### config.mk
export PLATFORM = asap7
export DESIGN_NAME = seq_squarer
export DESIGN_NICKNAME = d
export VERILOG_FILES = /design/src/rtl/seq_squarer_pkg.sv /design/src/rtl/seq_squarer_dp.sv /design/src/rtl/seq_squarer.sv
export SDC_FILE = /design/constraint.sdc
export NUM_CORES = 1
export LEC_CHECK = 0
export ABC_AREA = 1
export ABC_CLOCK_PERIOD_IN_PS = 295
export BUFFER_PORTS_ARGS = -buffer_cell BUFx2_ASAP7_75t_R
export CAP_MARGIN = 15
export CORE_MARGIN = 2
export CORE_UTILIZATION = 50
export CORNER = TC
export DETAILED_ROUTE_END_ITERATION = 8
export PLACE_DENSITY = 0.68
export REMOVE_ABC_BUFFERS = 1
export SYNTH_ARGS = -nofsm -noshare
export SYNTH_HDL_FRONTEND = slang
export SYNTH_SLANG_ARGS = --single-unit
### constraint.sdc
# times in ps, capacitances in fF
create_clock -name clk -period 295 [get_ports clk]
set_clock_uncertainty 20 [all_clocks]
set_input_delay 44.25 -clock clk [delete_from_list [all_inputs] [get_ports clk]]
set_output_delay 44.25 -clock clk [all_outputs]
set_load 5 [all_outputs]
### src/rtl/seq_squarer_pkg.sv
// Shared types and width helpers for the sequential shift-add squarer.
package seq_squarer_pkg;

    typedef enum logic [1:0] {
        IDLE = 2'd0,
        BUSY = 2'd1,
        DONE = 2'd2
    } state_e;

    // The counter only has to reach w-1; guard w<2 so $clog2 never yields 0.
    function automatic int cnt_w(input int w);
        return (w < 2) ? 1 : $clog2(w);
    endfunction

    function automatic int res_w(input int w);
        return 2 * w;
    endfunction

endpackage

### src/rtl/seq_squarer_dp.sv
// Shift-add datapath: one partial product per clock, multiplicand A, multiplier M, product P.
module seq_squarer_dp
    import seq_squarer_pkg::*;
#(
    parameter int WIDTH = 6
) (
    input  logic                       clk,
    input  logic                       rst,
    input  logic                       load,
    input  logic                       step,
    input  logic [WIDTH-1:0]           opnd,
    output logic [res_w(WIDTH)-1:0]    prod,
    output logic                       last_step
);

    localparam int RW    = res_w(WIDTH);
    localparam int CNT_W = cnt_w(WIDTH);

    logic [RW-1:0]    a_q, a_d;
    logic [WIDTH-1:0] m_q, m_d;
    logic [RW-1:0]    p_q, p_d;
    logic [CNT_W-1:0] cnt_q, cnt_d;

    always_comb begin
        a_d   = a_q;
        m_d   = m_q;
        p_d   = p_q;
        cnt_d = cnt_q;
        if (load) begin
            a_d   = {{WIDTH{1'b0}}, opnd};
            m_d   = opnd;
            p_d   = '0;
            cnt_d = '0;
        end else if (step) begin
            if (m_q[0]) p_d = p_q + a_q;
            a_d   = a_q << 1;
            m_d   = m_q >> 1;
            cnt_d = cnt_q + CNT_W'(1);
        end
    end

    always_ff @(posedge clk) begin
        if (rst) begin
            a_q   <= '0;
            m_q   <= '0;
            p_q   <= '0;
            cnt_q <= '0;
        end else begin
            a_q   <= a_d;
            m_q   <= m_d;
            p_q   <= p_d;
            cnt_q <= cnt_d;
        end
    end

    assign prod      = p_q;
    assign last_step = step && (cnt_q == CNT_W'(WIDTH - 1));

endmodule

### src/rtl/seq_squarer.sv
// Multi-cycle unsigned squarer with valid/ready handshake on both sides.
// Define SEQ_SQUARER_SIGNED_EN to treat in_data as two's complement and square its magnitude.
module seq_squarer
    import seq_squarer_pkg::*;
#(
    parameter int WIDTH = 6
) (
    input  logic                   clk,
    input  logic                   rst,
    input  logic                   in_valid,
    output logic                   in_ready,
    input  logic [WIDTH-1:0]       in_data,
    output logic                   out_valid,
    input  logic                   out_ready,
    output logic [2*WIDTH-1:0]     out_data
);

    if (WIDTH < 2) begin : g_width_chk
        $error("seq_squarer: WIDTH must be >= 2");
    end

    state_e           state_q, state_d;
    logic             out_valid_q, out_valid_d;
    logic             accept;
    logic             last_step;
    logic [WIDTH-1:0] operand;

`ifdef SEQ_SQUARER_SIGNED_EN
    // -2^(W-1) negates to itself, which read unsigned is exactly its magnitude.
    assign operand = in_data[WIDTH-1] ? (~in_data + WIDTH'(1)) : in_data;
`else
    assign operand = in_data;
`endif

    assign in_ready = (state_q == IDLE) || ((state_q == DONE) && out_ready);
    assign accept   = in_valid && in_ready;

    always_comb begin
        state_d = state_q;
        case (state_q)
            IDLE: if (accept) state_d = BUSY;
            BUSY: if (last_step) state_d = DONE;
            DONE: if (out_ready) state_d = accept ? BUSY : IDLE;
            default: state_d = IDLE;
        endcase
        out_valid_d = (state_d == DONE);
    end

    always_ff @(posedge clk) begin
        if (rst) begin
            state_q     <= IDLE;
            out_valid_q <= 1'b0;
        end else begin
            state_q     <= state_d;
            out_valid_q <= out_valid_d;
        end
    end

    seq_squarer_dp #(.WIDTH(WIDTH)) u_dp (
        .clk       (clk),
        .rst       (rst),
        .load      (accept),
        .step      (state_q == BUSY),
        .opnd      (operand),
        .prod      (out_data),
        .last_step (last_step)
    );

    assign out_valid = out_valid_q;

endmodule
==> After elaboration in Yosys (flattened, before gate mapping) <==
Index checks and enable logic that the tools add are counted.
{ "word_totals": {"register_bits": 36, "inputBits": 10, "elab_cells": 30, "out_inout_bits": 14} }
{ "op_classes": {"n_mux": 9, "n_reduce_logical": 8, "eq_ne": 4, "n_addsub": 2} }
{ "op_table": {"columns": ["op", "n"], "rows": [
  ["2-to-1 mux 6 bit", 4],
  ["adder 12 bit", 1],
  ["2-to-1 mux 2 bit", 3],
  ["case mux 2 bit (3 select lines)", 1],
  ["== test 2 bit (second input constant)", 2],
  ["adder 3 x 1 -> 3 bit (second input constant)", 1],
  ["== test 3 bit (second input constant)", 1],
  ["logical AND 1 bit", 3],
  ["== test 2 x 1 -> 1 bit (second input constant)", 1],
  ["logical NOT 2 bit", 1],
  ["AND reduction 2 bit", 1],
  ["nonzero test 2 bit", 1],
  ["OR reduction 2 bit", 1],
  ["logical OR 1 bit", 1],
  ["2-to-1 mux 1 bit", 1]
]} }

==> Logic depth before layout (Yosys ltp) <==
Gate-level depths: netlist of run 1.
{ "depth": {"ltp_word": 8, "depth_mapped": 8, "depth_no_buf": 8} }

==> Cells and area by module <==
Synthesis of run 1 repeated with hierarchy kept, for this count alone.
{ "hier_totals": {"hier_cells": 272, "hier_area_um2": 32.586} }
{ "by_module_without_submodules": {"columns": ["mod", "area_each_um2", "instances", "cells_each", "seq_area_each_um2"], "rows": [
  ["seq_squarer_dp", 30.968, 1, 259, 9.623],
  ["seq_squarer", 1.618, 1, 13, 0.583]
]} }

==> Least setup slack after synthesis of run 1 <==
Ideal clock, no wire load.
{ "synth_timing": {"path_kind": "reg-to-reg", "startpoint": "reg u_dp.p_q[1] (netlist: u_dp.prod[1])", "endpoint": "reg u_dp.p_q[8] (netlist: u_dp.prod[8])", "setup_slack_ps": 2.7, "t_arrival_ps": 251.7, "period_less_slack_ps": 292.3, "setup_ps": 20.6, "path_stages_with_launch": 9, "required_time_ps": 254.4, "path_buffers": 0, "cell_sequence": "DFFHQNx1 INVx1 FAx1 NOR2x1 NAND2x1 AND2x2 OAI21x1 XOR2x2 AOI21x1"} }
{ "synth_via": {"elab_chain_cells": 1} }
{ "synth_rtl": {"columns": ["element", "line", "text"], "rows": [
  ["start, declared", "seq_squarer_dp.sv:21", "logic [RW-1:0] p_q, p_d;"],
  ["start signal, assigned", "seq_squarer_dp.sv:51", "p_q <= p_d;"],
  ["adder 12 bit", "seq_squarer_dp.sv:35", "if (m_q[0]) p_d = p_q + a_q;"]
]} }
No other way between the ends.
A chain may end at the register's enable or synchronous reset.

==> Final worst setup path of run 1 <==
{ "layout_timing": {"startpoint": "reg u_dp.p_q[0] (netlist: u_dp.prod[0])", "endpoint": "reg u_dp.p_q[8] (netlist: u_dp.prod[8])"} }
The elaborated chain is that of the path after synthesis.

==> metrics, run 1 <==
top cell family by delay on the critical path simple AND/OR/NAND/NOR gates; Starting Density 51.7%; Vias 2,176; PortBufs 23; cell count along the critical path 8; Post-Synthesis Cells 272; core area 62.6 um^2; Die Wd 12.0 um; Tcrit/Tclk final 94.4%; I/O pins 24; placed cell areas 35.7 um^2; H-tree depth 2; Ys Warns 1; Int Power 235 uW; Remaining DRCs 0; CTS tree built; status finished, final reports clean; synthesis-to-finish area growth 13.9%; worst hold path type in2reg; Routed Antenna Nets 0; CTS max path bufs 2; most frequent CP cell NOR2x1; GP Congestion 0.572; PwrDens 8810 nW/um^2; unrepaired setup endpoints after global routing false; Core Util, Final 58.9%; Achievable Freq 3590 MHz; Gate power share 17.7%; Clk Latency, worst-skew pair 54 ps; 1st-iter DRT viols 27; fin area 36.8 um^2; Worst setup EP type flip-flop; setup slack, reg-to-reg 17 ps; Slew Limit Fails 0; final count of hold timing violations 0; CTS sink count 35; main combinational cell family by area after synthesis compound AO/OA/AOI/OAI gates; worst-path maximum fanout 3; leakage power 0.0352 uW; CP Cell Sequence NOR2x1 -> FAx1 -> NOR2x1 -> NAND2x1 -> AND2x2 -> OAI21x1 -> XOR2x2 -> AOI21x1; Overflow after GRT 0; Setup TNS 0 ps; Die ar. 145 um^2; number of buffers created by CTS 5; pin count of the biggest net entering global routing 16; sequential area share after synthesis 31.5%; GRT Util Overall 4.84%; die height 12.0 um; max-cap viol count 0; Pwr Total 325 uW; crit path to u_dp.prod[8]; Compound-Gate Fraction of Synth Area 26.7%; simple-gate share of the synthesized area 22.7%; syn avg cell area 0.119 um^2; Max VDD drop 0.00235 V; sw frac 27.5%; CP Class reg2reg; Clock Power Share 35.1%; Yosys reg bits 35; hpwl dp 458 um; Slew HR 69.9%; Reg-to-Reg End u_dp.prod[8]; clk slew on worst S/H paths 35 ps; register area 10.2 um^2; Core Rows 29; R2R Path Start u_dp.prod[0]; post-layout net count 315; Bufs and invs on worst path 0; switching power total 89.3 uW; drt first pass iters 3; post-synthesis xor/xnor area fraction 8.97%; Diodes inserted 0; Crit path required time 317 ps; Filler Cells Inserted 378; Hold Worst Slack 8.72 ps; max incr delay on CP 69 ps; Slowest cell on crit path DFFHQNx1; Arr. time, crit path 300 ps; number of global-route vias before repair 2,123; Tmin final 278 ps; Reg power frac 47.2%; first-pass GRT wire length 946 um; worst r2r path cells 8; adder and majority cell fraction of the synthesized area 1.04%; post-CTS sizing 0; Tightest Pin Transition 96.4 ps; Cell variety after synth 28; final setup violation count 0; Post-Syn Area 32.4 um^2; Worst setup SP type flip-flop; final WL 561 um; Root Buffer Master BUFx2; area of the multi-input gates 19.2 um^2; Vias/cell 5.99; layout cell share with drive strength beyond 1 37.0%; DR WL/cell 1.55 um; CP Launch Point u_dp.prod[0]
-- cells in the final DEF (no fill, tap or decap), types with 9 or more instances in the layout --
cell type	synthesis	final
XNOR2x2	10	10
AO21x1	13	13
NAND2x1	26	26
OA21x2	28	28
BUFx2	2	30
NOR2x1	24	24
AOI21x1	26	26
AND2x2	13	13
DFFHQNx1	35	35
INVx1	41	41
BUFx3	5	9
-- through the flow --
stage | worst slack, ps | std cells
after floorplan | -21.3 | 263
after global placement | 23.0 | 353
after detailed placement | 16.1 | 353
after CTS | 14.5 | 363
after global routing | 4.07 | 363
final | 16.6 | 363
-- power groups by stage --
stage	sequential, uW	combinational, uW	clock, uW
2_1_floorplan	159	43.7	0
5_1_grt	154	60.1	120
3_3_place_gp	159	57.0	0
4_1_cts	153	57.7	114
6_report	153	57.4	114
3_5_place_dp	160	57.0	0
-- per-layer routing --
metal | global-route usage (%) | vias up | routed length [um]
M6 | 0 | 0 | 0
M5 | 1.11 | 0 | 10
M2 | 9.85 | 1171 | 228
M4 | 2.05 | 16 | 38
M7 | 0 | - | 0
M3 | 10.3 | 68 | 284
M1 | - | 921 | -
-- logic make-up (layout without fill, tap and decap cells) --
| family | count (synthesis) | after routing |
|---|---|---|
| AOI/OAI and AO/OA | 80 | 80 |
| adders and majority gates | 2 | 2 |
| buffers and inverters | 55 | 88 |
| xor gates and xnor gates | 18 | 18 |
| and+or+nand+nor | 82 | 82 |
| DFF | 35 | 35 |
-- worst min path at each step --
stage / from / to / slack [ps] / cells after the start
after floorplan: rst / u_dp.a_q[0] / 19 / 1
after global routing: in_data[4] / u_dp.m_q[4] / 5 / 4
after CTS: in_data[3] / u_dp.a_q[3] / 8 / 4
after global placement: u_dp.m_q[1] / u_dp.m_q[0] / 45 / 2
final: in_data[3] / u_dp.a_q[3] / 9 / 4
after detailed placement: u_dp.m_q[1] / u_dp.m_q[0] / 46 / 2
-- worst min-delay path: cells and delay by family --
family	cells	cell delay (ps)
buffers and inverters	1	15
and+or+nand+nor	1	12
AOI/OAI and AO/OA	2	28
-- cell usage after synthesis --
master / number / area (um^2)
INVx1: 41 / 1.79
OR2x2: 2 / 0.175
NOR2x1: 24 / 2.10
AND2x2: 13 / 1.14
BUFx4f: 1 / 0.117
FAx1: 1 / 0.204
DFFHQNx1: 35 / 10.2
AO21x1: 13 / 1.14
AO221x1: 1 / 0.146
AOI22x1: 1 / 0.146
NAND2x1: 26 / 2.27
BUFx2: 2 / 0.146
AND3x1: 7 / 0.612
XNOR2x2: 10 / 1.60
INVx2: 5 / 0.292
BUFx6f: 1 / 0.146
XNOR2x1: 1 / 0.175
MAJx2: 1 / 0.131
AOI21x1: 26 / 3.03
OAI22x1: 1 / 0.146
OA211x2: 2 / 0.233
OAI21x1: 8 / 0.933
NOR2x2: 2 / 0.292
XOR2x2: 7 / 1.12
OA21x2: 28 / 2.86
AND2x4: 1 / 0.146
OR3x1: 7 / 0.612
BUFx3: 5 / 0.437
-- final cells by class --
type / instances / area share (%)
well taps: 58 / 4.59
repair buffers: 34 / 7.08
inverters: 46 / 5.66
multi-input cells: 182 / 52.2
flip-flops and latches: 35 / 27.7
clock buffers: 8 / 2.81
-- registers in the layout, indices dropped and copies added, names as in the netlist --
register,count
u_dp.a_q,12
u_dp.prod,12
state_q,2
u_dp.m_q,6
u_dp.cnt_q,3
-- what timing repair did --
| action | CTS | global route |
|---|---|---|
| hold buffers | 2 | 0 |
| endpoints found under the hold margin | 2 | 0 |
| setup buffers | 0 | 0 |
(Power assumes the default switching activity.)
==> run 2: changes to the inputs <==
==> constraint.sdc (replaced) <==
# times in ps, capacitances in fF
create_clock -name clk -period 295 [get_ports clk]
set_clock_uncertainty 20 [all_clocks]
set_input_delay 14.75 -clock clk [delete_from_list [all_inputs] [get_ports clk]]
set_output_delay 14.75 -clock clk [all_outputs]
set_load 5 [all_outputs]
==> run 2 against run 1 <==
  * Non-clock buffer count is 20 higher
  * Sequential cell count stayed put
  * Global-route usage is 0.11 points higher
  * Worst hold slack worse by 0.55 ps
  * Critical path depth stayed put
  * Via count is 4.8% higher
  * Critical path type unchanged
  * Largest cell class unchanged
==> metrics, run 2 (synthesized netlist as in run 1, its figures left out) <==
final WL 574 um (+2.3%); post-CTS sizing 0 (unchanged); final setup violation count 0 (unchanged); top cell family by delay on the critical path simple AND/OR/NAND/NOR gates; CTS sink count 35 (unchanged); Tcrit/Tclk final 94.2% (-0.12 points); number of buffers created by CTS 5 (unchanged); CTS max path bufs 2 (unchanged); number of global-route vias before repair 2,172 (+2.3%); Die Wd 12.0 um (unchanged); Filler Cells Inserted 369 (-2.4%); Slowest cell on crit path DFFHQNx1; Gate power share 20.7% (+3.0 points); Starting Density 51.7% (unchanged); Endpoint, Worst Hold u_dp.m_q[5]; Diodes inserted 0 (unchanged); clk slew on worst S/H paths 34 ps (-2 ps); CP Class reg2reg; synthesis-to-finish area growth 17.4%; Arr. time, crit path 298 ps (-3 ps); Vias/cell 5.95 (-0.69%); Setup Buffers After CTS 0 (unchanged); Crit path required time 315 ps (-2 ps); PortBufs 23 (unchanged); Reg power frac 51.0% (+3.8 points); Slew Limit Fails 0 (unchanged); Pwr Total 301 uW (-7.3%); Worst setup EP type flip-flop; Worst setup SP type flip-flop; CTS tree built; Reg-to-Reg End u_dp.prod[8]; Tmin final 278 ps (-0.362 ps); first-pass GRT wire length 961 um (+1.6%); max-cap viol count 0 (unchanged); drt first pass iters 2 (-1); Hold Startpoint rst; setup slack, reg-to-reg 17 ps (about the same); DR WL/cell 1.50 um (-3.0%); leakage power 0.0362 uW (+2.8%); commonest non-fill, non-tap cell in the layout BUFx2; worst hold path type in2reg; status finished, final reports clean; Remaining DRCs 0 (unchanged); M2 WL 233 um (+2.2%); sw frac 28.9% (+1.4 points); worst r2r path cells 8 (unchanged); Bufs and invs on worst path 0 (unchanged); pin count of the biggest net entering global routing 17 (+1); most frequent cells in the layout BUFx2 (53), INVx1 (41), DFFHQNx1 (35); Top Layer Used M5; fin area 38.0 um^2 (+3.0%); Root Buffer Master BUFx2; Achievable Freq 3600 MHz (+0.13%); M4 routed WL 44 um (+16%); Die ar. 145 um^2 (unchanged); layout cell share with drive strength beyond 1 40.9% (+3.9 points); area of the multi-input gates 19.2 um^2 (unchanged); Clk Latency, worst-skew pair 52 ps (about the same); max incr delay on CP 68 ps (about the same); placed cell areas 35.6 um^2 (-0.25%); Overflow after GRT 0 (unchanged); final count of hold timing violations 0 (unchanged); CP Cell Sequence NOR2x1 -> FAx1 -> NOR2x1 -> NAND2x1 -> AND2x2 -> OAI21x1 -> XOR2x2 -> AOI21x1; I/O pins 24 (unchanged); Slew HR 69.7% (-0.18 points); 1st-iter DRT viols 37 (+37%); Vias 2,280 (+4.8%); Int Power 214 uW (-9.1%); worst-path maximum fanout 3 (unchanged); GRT Util Overall 4.96% (+0.11 points); most frequent CP cell NOR2x1; Core Rows 29 (unchanged); hpwl dp 449 um (-2.1%); Routed Antenna Nets 0 (unchanged); Hold Worst Slack 8.17 ps (-0.546 ps); Core Util, Final 60.7% (+1.8 points); switching power total 86.9 uW (-2.7%); Max VDD drop 0.00225 V (-4.3%); core area 62.6 um^2 (unchanged); H-tree depth 2 (unchanged); M3 wire len 284 um (unchanged); register area 10.2 um^2 (unchanged); R2R Path Start u_dp.prod[0]; post-layout net count 335 (+6.3%); Hold Path Depth 5 (+1); unrepaired setup endpoints after global routing false; Tightest Pin Transition 97.0 ps (+0.572 ps); PwrDens 7920 nW/um^2 (-10%); GP Congestion 0.567 (-0.75%); die height 12.0 um (unchanged); Clock Power Share 28.3% (-6.8 points)
run 2: cell count changes in the layout (fill, tap and decap cells not counted):
cell / change
BUFx2: +23
BUFx4f: -2
BUFx10: +1
BUFx24: -1
BUFx3: -1
run 2: layout make-up:
cell class	instances	share of cell area (%)
multi-input combinational	182	50.6
sequential	35	26.9
timing repair buffer	54	10.7
inverter	46	5.49
tap	58	4.45
clock buffer	8	1.88
run 2: per-layer routing:
layer | up-vias | GRT usage [%]
M1 | 961 | -
M2 | 1215 | 10.2
M3 | 88 | 10.5
M4 | 16 | 2.08
M5 | 0 | 1.14
M6 | 0 | 0
M7 | - | 0
run 2: worst max-delay path by stage:
stage                  from       endpoint  slack, ps  depth (start not counted)
6_report       u_dp.prod[0]   u_dp.prod[8]         17                          8
5_1_grt        u_dp.prod[0]   u_dp.prod[8]          6                          8
4_1_cts        u_dp.prod[0]   u_dp.prod[8]         17                          8
3_5_place_dp   u_dp.prod[0]   u_dp.prod[8]         17                          8
3_3_place_gp   u_dp.prod[0]   u_dp.prod[8]         23                          8
2_1_floorplan    state_q[1]  u_dp.cnt_q[2]        -21                          7
run 2: what timing repair did:
item / in CTS / in global routing
hold endpoints to repair: 14 / 0
endpoints found under the setup margin: 0 / 0
hold buffers: 23 / 0
run 2: tightest hold or removal path, stage by stage:
cell,delay [ps]
BUFx2,14
BUFx2,16
BUFx2,25
AOI21x1,11
BUFx2,18
run 2: power groups by stage:
stage                     sequential [uW]  clock, uW  combinational [uW]
after floorplan                       159          0                43.7
after global placement                159          0                56.8
after detailed placement              160          0                56.8
after CTS                             153       86.1                62.3
after global routing                  154       90.5                65.2
final                                 153       85.2                62.2
run 2: per-stage QoR:
stage          instances  setup TNS [ps]  worst slack [ps]
2_1_floorplan        263           -29.8             -21.3
3_3_place_gp         352               0              22.7
4_1_cts              383               0              17.1
6_report             383               0              17.0
3_5_place_dp         352               0              17.3
5_1_grt              383               0              5.56
==> run 3: changes to the inputs <==
--- a/config.mk
+++ b/config.mk
@@ -15,6 +15,7 @@
 export DETAILED_ROUTE_END_ITERATION = 8
 export PLACE_DENSITY = 0.68
 export REMOVE_ABC_BUFFERS = 1
+export SETUP_SLACK_MARGIN = 30.0
 export SYNTH_ARGS = -nofsm -noshare
 export SYNTH_HDL_FRONTEND = slang
 export SYNTH_SLANG_ARGS = --single-unit
==> run 3 against run 2 <==
  * Cell count is 3.7% higher
  * Highest routed layer unchanged
  * Sequential share of layout area is 0.97 points lower
  * Worst setup slack better by 12 ps
  * Largest cell class unchanged
  * Clock power hardly changed
  * First-iteration DRC count stayed put
  * Critical endpoint is now u_dp.prod[9]
  * Worst hold slack worse by 3.8 ps
  * Wire length is 3.7% higher
  * Sequential cell count stayed put
  * Total power is 2.0% higher
==> metrics, run 3 (synthesized netlist as in run 1, its figures left out) <==
status finished, final reports clean; CTS tree built; Arr. time, crit path 285 ps (-12 ps); CP Launch Point u_dp.a_q[4]; post-layout net count 349 (+4.2%); Max VDD drop 0.00226 V (+0.40%); Die ar. 145 um^2 (unchanged); final count of hold timing violations 0 (unchanged); Tcrit/Tclk final 90.1% (-4.1 points); I/O pins 24 (unchanged); Core Rows 29 (unchanged); Remaining DRCs 0 (unchanged); Worst setup SP type flip-flop; GP Congestion 0.567 (unchanged); Slew Limit Fails 0 (unchanged); Int Power 218 uW (+2.2%); number of global-route vias before repair 2,193 (+0.97%); first-pass GRT wire length 971 um (+1.0%); core area 62.6 um^2 (unchanged); Hold Path Depth 5 (unchanged); 1st-iter DRT viols 37 (unchanged); Gate power share 22.5% (+1.8 points); Slew HR 71.1% (+1.4 points); CTS sink count 35 (unchanged); Routed Antenna Nets 0 (unchanged); pin count of the biggest net entering global routing 17 (unchanged); CTS max path bufs 2 (unchanged); DR WL/cell 1.50 um (about the same); synthesis-to-finish area growth 21.7%; Clk Latency, worst-skew pair 52 ps (about the same); worst hold path type in2reg; Diodes inserted 0 (unchanged); drt first pass iters 2 (unchanged); layout cell share with drive strength beyond 1 43.7% (+2.7 points); sw frac 28.8% (-0.14 points); max-cap viol count 0 (unchanged); Endpoint, Worst Hold u_dp.m_q[1]; Reg power frac 49.8% (-1.2 points); PortBufs 23 (unchanged); GRT Util Overall 5.01% (+0.056 points); Hold Startpoint in_valid; commonest non-fill, non-tap cell in the layout BUFx2; H-tree depth 2 (unchanged); Vias/cell 5.87 (-1.4%); Crit path required time 315 ps (about the same); worst r2r path cells 7 (-1); Hold Worst Slack 4.41 ps (-3.76 ps); Overflow after GRT 0 (unchanged); PwrDens 7790 nW/um^2 (-1.7%); R2R Path Start u_dp.a_q[4]; Tightest Pin Transition 92.5 ps (-4.51 ps); Setup TNS 0 ps (unchanged); number of buffers created by CTS 5 (unchanged); Die Wd 12.0 um (unchanged); Tmin final 266 ps (-12.1 ps); unrepaired setup endpoints after global routing true; most frequent cells in the layout BUFx2 (52), INVx1 (41), DFFHQNx1 (35); leakage power 0.0389 uW (+7.4%); Achievable Freq 3760 MHz (+4.6%); worst-path maximum fanout 5 (+2); Root Buffer Master BUFx2; hpwl dp 449 um (unchanged); setup slack, reg-to-reg 29 ps (+12 ps); final WL 595 um (+3.7%); Worst setup EP type flip-flop; switching power total 88.2 uW (+1.5%); clk slew on worst S/H paths 34 ps (about the same); Reg-to-Reg End u_dp.prod[9]; Vias 2,330 (+2.2%); Starting Density 51.7% (unchanged); final setup violation count 0 (unchanged); Core Util, Final 62.9% (+2.3 points); Clock Power Share 27.7% (-0.6 points); die height 12.0 um (unchanged); CP Class reg2reg
run 3: cell count changes in the layout (fill, tap and decap cells not counted), sizes merged:
cell	change
BUF	+14
run 3: final cells by class:
cell class,count,area [um^2]
clock buffer,8,0.714
fill,355,23.2
inverter,46,2.08
multi-input combinational,182,19.3
sequential,35,10.2
tap,58,1.69
timing repair buffer,68,5.41
run 3: per-stage QoR:
stage / cell area [um^2] / power [uW] / cells / worst slack (ps)
detailed placement: 35.6 / 216 / 352 / 17.3
floorplan: 31.5 / 203 / 263 / -21.3
finish: 39.4 / 307 / 397 / 29.1
global placement: 35.6 / 216 / 352 / 22.7
CTS: 38.2 / 302 / 385 / 26.9
global route: 39.4 / 316 / 397 / 19.2
run 3: repair_timing:
action                                  in CTS  in global routing
hold buffers                                22                  0
resized for setup                            1                  1
endpoints found under the setup margin       8                 10
pin swaps                                    2                  7
cloned                                       0                  0
setup buffers                                3                 12
hold endpoints to repair                    14                  0
run 3: power by group through the flow:
stage | combinational [uW] | sequential (uW) | clock [uW]
after floorplan | 43.7 | 159 | 0
after global placement | 56.8 | 159 | 0
after detailed placement | 56.8 | 160 | 0
after CTS | 63.4 | 153 | 86.1
after global routing | 72.1 | 153 | 90.4
final | 68.9 | 153 | 85.0
run 3: worst max-delay path by stage:
stage / to / cells after the start
2_1_floorplan: u_dp.cnt_q[2] / 7
3_3_place_gp: u_dp.prod[8] / 8
3_5_place_dp: u_dp.prod[8] / 8
4_1_cts: u_dp.prod[8] / 8
5_1_grt: u_dp.prod[10] / 7
6_report: u_dp.prod[9] / 7
run 3: critical path: stages (launching register included):
cell and delay (ps):
DFFHQNx1 76, XNOR2x2 48, NOR2x1 19, INVx1 13, OAI21x1 20, AOI21x1 14
XOR2x2 29, AOI21x1 11
run 3: per-layer routing:
| layer | wire length [um] | up-vias | GRT usage, % | share of wire, % |
|---|---|---|---|---|
| M1 | - | 991 | - | - |
| M2 | 240 | 1243 | 10.2 | 40 |
| M3 | 300 | 80 | 10.7 | 50 |
| M4 | 41 | 16 | 2.08 | 6.9 |
| M5 | 12 | 0 | 1.14 | 2.0 |
| M6 | 0 | 0 | 0 | 0 |
| M7 | 0 | - | 0 | 0 |
